===== src/rtl/nmc_initiator_pkg.sv =====
// Shared types for the nmc host-side initiator: request/response payloads and
// staging-register layouts.
package nmc_initiator_pkg;

  localparam int unsigned AddrW   = 8;
  localparam int unsigned EntryW  = 16;
  localparam int unsigned IdW     = 4;
  localparam int unsigned FeatW   = 16;
  localparam int unsigned ResultW = 16;

  typedef logic [ResultW-1:0] result_t;

  typedef struct packed {
    logic [AddrW-1:0]  addr;
    logic [EntryW-1:0] entry;
  } nmc_wr_req_t;

  typedef struct packed {
    logic [AddrW-1:0] addr;
    logic [IdW-1:0]   id;
    logic             id_vld;
    logic [FeatW-1:0] feature;
  } nmc_qr_req_t;

  typedef struct packed {
    logic    valid;
    logic    found;
    result_t result;
  } nmc_qr_resp_t;

  typedef struct packed {
    logic    found;
    result_t result;
  } nmc_res_t;

  typedef struct packed {
    logic        vld;
    nmc_wr_req_t data;
  } wr_stage_t;

  typedef struct packed {
    logic        vld;
    nmc_qr_req_t data;
  } qr_stage_t;

endpackage


===== src/rtl/nmc_initiator_if.sv =====
// Upstream command/result handshakes plus the nmc FIFO push and response signals.
interface nmc_initiator_if;
  import nmc_initiator_pkg::*;

  logic         wr_cmd_vld;
  logic         wr_cmd_rdy;
  nmc_wr_req_t  wr_cmd;
  logic         qr_cmd_vld;
  logic         qr_cmd_rdy;
  nmc_qr_req_t  qr_cmd;
  logic         res_vld;
  logic         res_rdy;
  logic         res_found;
  result_t      res_result;
  nmc_wr_req_t  nmc_wr_req;
  logic         nwr_push;
  logic         nwr_full;
  nmc_qr_req_t  nmc_qr_req;
  logic         nqr_push;
  logic         nqr_full;
  nmc_qr_resp_t nmc_qr_resp;

  modport master (
    input  wr_cmd_vld, wr_cmd, qr_cmd_vld, qr_cmd, res_rdy, nwr_full, nqr_full, nmc_qr_resp,
    output wr_cmd_rdy, qr_cmd_rdy, res_vld, res_found, res_result, nmc_wr_req, nwr_push,
           nmc_qr_req, nqr_push
  );

  modport slave (
    output wr_cmd_vld, wr_cmd, qr_cmd_vld, qr_cmd, res_rdy, nwr_full, nqr_full, nmc_qr_resp,
    input  wr_cmd_rdy, qr_cmd_rdy, res_vld, res_found, res_result, nmc_wr_req, nwr_push,
           nmc_qr_req, nqr_push
  );

endinterface


===== src/rtl/nmc_initiator_fifo.sv =====
// Synchronous show-ahead FIFO; head data is valid whenever empty_o is low.
module nmc_initiator_fifo #(
  parameter type         fifo_t     = logic,
  parameter int unsigned FIFO_DEPTH = 4
) (
  input  logic  clk,
  input  logic  rst_n,
  input  logic  push_i,
  input  fifo_t data_i,
  input  logic  pop_i,
  output fifo_t data_o,
  output logic  full_o,
  output logic  empty_o
);

  localparam int unsigned PtrW = $clog2(FIFO_DEPTH);
  localparam logic [PtrW:0] FullCnt = (PtrW+1)'(FIFO_DEPTH);

  fifo_t           mem_q [FIFO_DEPTH];
  logic [PtrW-1:0] wptr_q, wptr_d, rptr_q, rptr_d;
  logic [PtrW:0]   cnt_q, cnt_d;
  logic            push_ok, pop_ok;

  assign full_o  = (cnt_q == FullCnt);
  assign empty_o = (cnt_q == '0);
  assign push_ok = push_i & ~full_o;
  assign pop_ok  = pop_i & ~empty_o;
  assign data_o  = mem_q[rptr_q];

  always_comb begin
    wptr_d = wptr_q;
    rptr_d = rptr_q;
    cnt_d  = cnt_q;
    if (push_ok) wptr_d = wptr_q + 1'b1;
    if (pop_ok)  rptr_d = rptr_q + 1'b1;
    if (push_ok && !pop_ok)      cnt_d = cnt_q + 1'b1;
    else if (pop_ok && !push_ok) cnt_d = cnt_q - 1'b1;
  end

  always_ff @(posedge clk) begin
    if (!rst_n) begin
      wptr_q <= '0;
      rptr_q <= '0;
      cnt_q  <= '0;
    end else begin
      wptr_q <= wptr_d;
      rptr_q <= rptr_d;
      cnt_q  <= cnt_d;
    end
  end

  // Storage needs no reset: entries are only read after being written.
  always_ff @(posedge clk) begin
    if (push_ok) mem_q[wptr_q] <= data_i;
  end

endmodule


===== src/rtl/nmc_initiator.sv =====
// Host-side nmc initiator: stages write/query commands, fences writes behind
// in-flight queries, and buffers query responses under credit control.
module nmc_initiator
  import nmc_initiator_pkg::*;
#(
  parameter int unsigned RESP_DEPTH = 4,
  parameter int unsigned CNT_W      = 32
) (
  input  logic             clk,
  input  logic             rst_n,
  nmc_initiator_if.master  bus,
  output logic             busy_o,
  output logic [CNT_W-1:0] found_cnt_o,
  output logic [CNT_W-1:0] miss_cnt_o,
  output logic             err_o
);

  localparam int unsigned    CrW   = $clog2(RESP_DEPTH) + 1;
  localparam logic [CrW-1:0] CrMax = CrW'(RESP_DEPTH);

  wr_stage_t        wr_s_q, wr_s_d;
  qr_stage_t        qr_s_q, qr_s_d;
  logic [CrW-1:0]   cred_q, cred_d;
  logic [CrW-1:0]   out_q, out_d;
  logic [CNT_W-1:0] found_q, found_d, miss_q, miss_d;
  logic             err_q, err_d;

  logic     fence_clear, nwr_push, nqr_push, wr_cmd_rdy, qr_cmd_rdy;
  logic     wr_cmd_fire, qr_cmd_fire, res_fire;
  logic     resp_vld, resp_unexp, resp_dec, resp_keep;
  logic     fifo_full, fifo_empty;
  nmc_res_t resp_entry, res_head;

  // Queries must all be answered before a write may enter, since nmc
  // would otherwise service the write ahead of an earlier query.
  assign fence_clear = (out_q == '0) & ~qr_s_q.vld;
  assign nwr_push    = wr_s_q.vld & ~bus.nwr_full;
  assign wr_cmd_rdy  = (~wr_s_q.vld | nwr_push) & fence_clear;
  assign wr_cmd_fire = bus.wr_cmd_vld & wr_cmd_rdy;

  assign nqr_push    = qr_s_q.vld & ~bus.nqr_full;
  assign qr_cmd_rdy  = (~qr_s_q.vld | nqr_push) & (cred_q != '0) & ~wr_cmd_fire;
  assign qr_cmd_fire = bus.qr_cmd_vld & qr_cmd_rdy;

  assign res_fire   = ~fifo_empty & bus.res_rdy;
  assign resp_vld   = bus.nmc_qr_resp.valid;
  assign resp_unexp = resp_vld & (out_q == '0);
  assign resp_dec   = resp_vld & ~resp_unexp;
  assign resp_keep  = resp_dec & ~fifo_full;

  assign resp_entry.found  = bus.nmc_qr_resp.found;
  assign resp_entry.result = bus.nmc_qr_resp.found ? bus.nmc_qr_resp.result : '0;

  nmc_initiator_fifo #(
    .fifo_t     (nmc_res_t),
    .FIFO_DEPTH (RESP_DEPTH)
  ) u_resp_fifo (
    .clk     (clk),
    .rst_n   (rst_n),
    .push_i  (resp_keep),
    .data_i  (resp_entry),
    .pop_i   (res_fire),
    .data_o  (res_head),
    .full_o  (fifo_full),
    .empty_o (fifo_empty)
  );

  always_comb begin
    wr_s_d = wr_s_q;
    if (wr_cmd_fire) begin
      wr_s_d.vld  = 1'b1;
      wr_s_d.data = bus.wr_cmd;
    end else if (nwr_push) begin
      wr_s_d.vld = 1'b0;
    end

    qr_s_d = qr_s_q;
    if (qr_cmd_fire) begin
      qr_s_d.vld  = 1'b1;
      qr_s_d.data = bus.qr_cmd;
    end else if (nqr_push) begin
      qr_s_d.vld = 1'b0;
    end

    cred_d = cred_q;
    if (qr_cmd_fire && !res_fire) begin
      cred_d = cred_q - 1'b1;
    end else if (res_fire && !qr_cmd_fire && (cred_q != CrMax)) begin
      cred_d = cred_q + 1'b1;
    end

    out_d = out_q;
    if (nqr_push && !resp_dec)      out_d = out_q + 1'b1;
    else if (resp_dec && !nqr_push) out_d = out_q - 1'b1;

    found_d = found_q;
    miss_d  = miss_q;
    if (resp_keep) begin
      if (bus.nmc_qr_resp.found) begin
        if (found_q != '1) found_d = found_q + 1'b1;
      end else if (miss_q != '1) begin
        miss_d = miss_q + 1'b1;
      end
    end

    err_d = err_q | (resp_vld & (resp_unexp | fifo_full));
  end

  always_ff @(posedge clk) begin
    if (!rst_n) begin
      wr_s_q  <= '0;
      qr_s_q  <= '0;
      cred_q  <= CrMax;
      out_q   <= '0;
      found_q <= '0;
      miss_q  <= '0;
      err_q   <= 1'b0;
    end else begin
      wr_s_q  <= wr_s_d;
      qr_s_q  <= qr_s_d;
      cred_q  <= cred_d;
      out_q   <= out_d;
      found_q <= found_d;
      miss_q  <= miss_d;
      err_q   <= err_d;
    end
  end

  assign bus.wr_cmd_rdy = wr_cmd_rdy;
  assign bus.qr_cmd_rdy = qr_cmd_rdy;
  assign bus.nwr_push   = nwr_push;
  assign bus.nmc_wr_req = wr_s_q.data;
  assign bus.nqr_push   = nqr_push;
  assign bus.nmc_qr_req = qr_s_q.data;
  assign bus.res_vld    = ~fifo_empty;
  assign bus.res_found  = res_head.found;
  assign bus.res_result = res_head.result;

  assign busy_o      = wr_s_q.vld | qr_s_q.vld | (out_q != '0) | ~fifo_empty;
  assign found_cnt_o = found_q;
  assign miss_cnt_o  = miss_q;
  assign err_o       = err_q;

endmodule

===== src/flat_wrapper.sv =====
// flat-port wrapper written by rule: the top's interface ports become plain ports
module nmc_initiator_flat import nmc_initiator_pkg::*;
#(
  parameter int unsigned RESP_DEPTH = 4,
  parameter int unsigned CNT_W      = 32
)
  (clk, rst_n, busy_o, found_cnt_o, miss_cnt_o, err_o, bus_wr_cmd_vld, bus_wr_cmd, bus_qr_cmd_vld, bus_qr_cmd, bus_res_rdy, bus_nwr_full, bus_nqr_full, bus_nmc_qr_resp, bus_wr_cmd_rdy, bus_qr_cmd_rdy, bus_res_vld, bus_res_found, bus_res_result, bus_nmc_wr_req, bus_nwr_push, bus_nmc_qr_req, bus_nqr_push);
  nmc_initiator_if bus_i ();
  input  logic clk;
  input  logic rst_n;
  output logic busy_o;
  output logic [CNT_W-1:0] found_cnt_o;
  output logic [CNT_W-1:0] miss_cnt_o;
  output logic err_o;
  input wire logic [$bits(bus_i.wr_cmd_vld)-1:0] bus_wr_cmd_vld;
  input wire logic [$bits(bus_i.wr_cmd)-1:0] bus_wr_cmd;
  input wire logic [$bits(bus_i.qr_cmd_vld)-1:0] bus_qr_cmd_vld;
  input wire logic [$bits(bus_i.qr_cmd)-1:0] bus_qr_cmd;
  input wire logic [$bits(bus_i.res_rdy)-1:0] bus_res_rdy;
  input wire logic [$bits(bus_i.nwr_full)-1:0] bus_nwr_full;
  input wire logic [$bits(bus_i.nqr_full)-1:0] bus_nqr_full;
  input wire logic [$bits(bus_i.nmc_qr_resp)-1:0] bus_nmc_qr_resp;
  output wire logic [$bits(bus_i.wr_cmd_rdy)-1:0] bus_wr_cmd_rdy;
  output wire logic [$bits(bus_i.qr_cmd_rdy)-1:0] bus_qr_cmd_rdy;
  output wire logic [$bits(bus_i.res_vld)-1:0] bus_res_vld;
  output wire logic [$bits(bus_i.res_found)-1:0] bus_res_found;
  output wire logic [$bits(bus_i.res_result)-1:0] bus_res_result;
  output wire logic [$bits(bus_i.nmc_wr_req)-1:0] bus_nmc_wr_req;
  output wire logic [$bits(bus_i.nwr_push)-1:0] bus_nwr_push;
  output wire logic [$bits(bus_i.nmc_qr_req)-1:0] bus_nmc_qr_req;
  output wire logic [$bits(bus_i.nqr_push)-1:0] bus_nqr_push;
  assign bus_i.wr_cmd_vld = bus_wr_cmd_vld;
  assign bus_i.wr_cmd = bus_wr_cmd;
  assign bus_i.qr_cmd_vld = bus_qr_cmd_vld;
  assign bus_i.qr_cmd = bus_qr_cmd;
  assign bus_i.res_rdy = bus_res_rdy;
  assign bus_i.nwr_full = bus_nwr_full;
  assign bus_i.nqr_full = bus_nqr_full;
  assign bus_i.nmc_qr_resp = bus_nmc_qr_resp;
  assign bus_wr_cmd_rdy = bus_i.wr_cmd_rdy;
  assign bus_qr_cmd_rdy = bus_i.qr_cmd_rdy;
  assign bus_res_vld = bus_i.res_vld;
  assign bus_res_found = bus_i.res_found;
  assign bus_res_result = bus_i.res_result;
  assign bus_nmc_wr_req = bus_i.nmc_wr_req;
  assign bus_nwr_push = bus_i.nwr_push;
  assign bus_nmc_qr_req = bus_i.nmc_qr_req;
  assign bus_nqr_push = bus_i.nqr_push;
  nmc_initiator #(.RESP_DEPTH(RESP_DEPTH), .CNT_W(CNT_W)) u_core (.clk(clk), .rst_n(rst_n), .bus(bus_i), .busy_o(busy_o), .found_cnt_o(found_cnt_o), .miss_cnt_o(miss_cnt_o), .err_o(err_o));
endmodule

===== config.mk =====
export PLATFORM = asap7
export DESIGN_NAME = nmc_initiator_flat
export DESIGN_NICKNAME = d
export VERILOG_FILES = /design/src/rtl/nmc_initiator_pkg.sv /design/src/rtl/nmc_initiator_if.sv /design/src/rtl/nmc_initiator_fifo.sv /design/src/rtl/nmc_initiator.sv /design/src/flat_wrapper.sv
export SDC_FILE = /design/constraint.sdc
export NUM_CORES = 1
export LEC_CHECK = 0
export ABC_AREA = 0
export BUFFER_PORTS_ARGS = -buffer_cell BUFx4_ASAP7_75t_R
export CAP_MARGIN = 0
export CORE_UTILIZATION = 46
export CORNER = TC
export DETAILED_ROUTE_END_ITERATION = 10
export MAX_ROUTING_LAYER = M5
export PLACE_DENSITY = 0.72
export SLEW_MARGIN = 5
export SYNTH_ARGS = -nofsm -noshare
export SYNTH_HDL_FRONTEND = slang
export SYNTH_SLANG_ARGS = --single-unit

===== constraint.sdc =====
# times in ps, capacitances in fF
create_clock -name clk -period 360 [get_ports clk]
set_clock_uncertainty 10 [all_clocks]
set_input_delay 54 -clock clk [delete_from_list [all_inputs] [get_ports clk]]
set_output_delay 54 -clock clk [all_outputs]
set_load 5 [all_outputs]

==> impl_metrics.tcl <==
set metrics [dict create \
    portBuffers 218 \
    grt_usage_pct 11.9 \
    top_layer "M5" \
    grt_overflow 0 \
    rows 64 \
    worst_pin_slew_ps 206 \
    syn_area_um2 141 \
    synthCells 1146 \
    cp.arrival_ps 299 \
    cts_buffers 25 \
    status "finished, violations left" \
    fin_area_um2 178 \
    hold_class "primary input to flip-flop" \
    drc 0 \
    peakVddDrop_uv 4050 \
    layout-drive-gt1-share_pct 45.4 \
    critPathMaxFanout 8 \
    routed_wl_um 3010 \
    placed_area_um2 163 \
    grt_pass1_vias 9734 \
    clock_latency_ps 97 \
    dr_wl_m3_um 1400 \
    worstHoldPathCells 4 \
    wl_per_cell_um 1.93 \
    dieHeight_um 19.5 \
    final_nets 1495 \
    wl_m4_um 243 \
    antenna_left 0 \
    p_per_area_mw_per_mm2 15800 \
    cp-end-kind "output pin" \
    grt_setup_unrepaired "yes" \
    finalCriticalPeriod_ps 363 \
    wl_m2_um 1180 \
    drt-initial-drc-count 177 \
    leakage_uw 0.184 \
    finalPower_uw 2820 \
    fmax_ghz 2.76 \
    synth-async-reset-ratio_pct 0 \
    worstPathRequired_ps 296 \
    syn_area_per_cell_um2 0.123 \
    drt_first_pass_iters 4 \
    violations "negative setup slack" \
    grt_max_degree 125 \
    htree_num_levels 1 \
    die_w_um 19.5 \
    ys_ff_latch 203 \
    start_util_pct 46.7 \
    vias 10400 \
    nFillCells 1550 \
    syn-num-nets 1224 \
    reg2regPathDepth 6 \
    hold_violations 0 \
    critPathLaunchType "flip-flop" \
    n_antenna_cell 0 \
    yosysWarningCount 1 \
    synth_flop_cell "DFFHQNx1" \
    clockRootBuffer "BUFx4" \
    grt_pass1_wl_um 4660 \
    synth.distinct_cells 31 \
    clock_path_buffers 3 \
    core_um2 301 \
    timing.slew.headroom_pct 35.6 \
    finalSetupViolCount 8 \
    setup_slack_ps -2.53 \
    hpwl_um 1960 \
    gp_congestion 0.605 \
    whs_ps 4.41 \
    post-route-period-util_pct 101 \
    ios 219 \
    area_growth_syn_to_layout_pct 26.4 \
    max_cap_viol_count 0 \
    yosysSeqAreaShare_pct 42.1 \
    cts_tree "done" \
    path_class "flip-flop to output pin" \
    finalMaxSlewViolations 0 \
    die-area_um2 380 \
    path_clk_slew_ps 16 \
    cts_sinks 203 \
    viasPerCell 6.67 \
]
==> state kept, by name (all words and copies together), names as in the netlist, named ones only <==
name,count
u_core.u_resp_fifo.wptr_q,2
u_core.bus.nmc_wr_req,24
u_core.miss_cnt_o,32
u_core.bus.nmc_qr_req,29
u_core.found_cnt_o,32
u_core.u_resp_fifo.mem_q,68
u_core.out_q,3
u_core.wr_s_q,1
u_core.cred_q,3
u_core.u_resp_fifo.rptr_q,2
u_core.qr_s_q,1
u_core.u_resp_fifo.cnt_q,3
u_core.err_o,1
==> worst max-delay path, cell delays in order (launching register included) <==
cell      delay (ps)
DFFHQNx2          57
BUFx6f            27
BUFx12f           25
NAND2x1            8
OA211x2           34
AO21x1            27
BUFx6f            22
==> stage by stage <==
step,setup TNS [ps],setup WS [ps],cells,utilization (%)
5_1_grt,-195,-12.1,1560,59.0
2_1_floorplan,0,1.36,1146,-
3_5_place_dp,0,1.62,1421,54.0
6_report,-5.92,-2.53,1560,59.0
4_1_cts,-29.3,-4.45,1516,57.8
3_3_place_gp,0,5.72,1421,54.0
==> cell usage after synthesis (3+ instances only) <==
cell type / n / area [um2]
OR5x1: 9 / 1.05
AND2x2: 49 / 4.29
OR2x2: 33 / 2.89
OAI21x1: 24 / 2.80
AO21x1: 98 / 8.57
DFFHQNx1: 203 / 59.2
OR4x1: 29 / 2.96
AND3x1: 36 / 3.15
AND4x1: 9 / 0.919
NOR2x1: 81 / 7.09
BUFx2: 121 / 8.82
NAND2x1: 54 / 4.72
AOI21x1: 5 / 0.583
OR3x1: 61 / 5.34
XOR2x2: 4 / 0.642
INVx1: 167 / 7.30
AOI211x1: 3 / 0.525
OA211x2: 83 / 9.68
NOR3x1: 7 / 1.12
XNOR2x2: 26 / 4.17
OA21x2: 31 / 3.16
==> cells in the final DEF (no fill, tap or decap), types with 10 or more instances in the layout <==
cell,netlist,layout
INVx1,167,166
OA211x2,83,83
AO21x1,98,98
BUFx4,0,202
NAND2x1,54,49
BUFx4f,0,10
OA21x2,31,31
BUFx2,121,94
BUFx6f,1,24
XNOR2x2,26,26
OAI21x1,24,24
BUFx8,0,22
AND2x2,49,49
BUFx3,2,51
NOR2x1,81,81
AND3x1,36,36
OR3x1,61,61
OR2x2,33,33
OR4x1,29,28
DFFHQNx1,203,202
==> what timing repair did <==
item	in CTS	in global routing
setup buffers	3	3
endpoints found under the hold margin	89	41
hold buffers	45	41
resized for setup	47	9
endpoints found under the setup margin	18	23
pin swaps	3	3
cloned	5	0
==> power breakdown <==
group / switching (uW) / internal, uW / leakage [uW]
Sequential: 100 / 963 / 0.0452
Clock: 232 / 300 / 0.00773
Combinational: 581 / 641 / 0.131
Total: 913 / 1910 / 0.184
==> per-layer routing <==
layer | track usage (%) | vias up
M1 | - | 4258
M2 | 21.1 | 5416
M3 | 17.6 | 547
M4 | 2.39 | 187
M5 | 3.70 | 0
M6 | - | 0
M7 | - | -
==> area by class of cell <==
class	count	area (um2)	share of cell area [%]
Inverter	167	7.32	4.11
Multi-Input combinational cell	652	65.4	36.8
Clock buffer	42	5.96	3.35
Sequential cell	203	59.2	33.3
Timing Repair Buffer	368	36.3	20.4
Tap cell	128	3.73	2.10
==> kinds of logic (layout without fill, tap and decap cells) <==
family                 Yosys count  in the layout  share of synthesized area (%)
buffers and inverters          291            577                           11.7
AND/OR/NAND/NOR                373            373                           24.2
AO/OA/AOI/OAI                  249            249                           18.6
XOR/XNOR                        30             30                           3.42
flip-flops                     203            203                           42.1
==> final timing paths <==
path	start	slack (ps)	endpoint
max	flip-flop	-3	bus_res_result[1]
min reg2reg	u_core.u_resp_fifo.rptr_q[0]	54	flip-flop
max reg2reg	u_core.miss_cnt_o[1]	7	u_core.miss_cnt_o[25]
min	bus_wr_cmd_vld	4	u_core.wr_s_q[24]
Note: power is estimated with default switching activity, not from simulation.
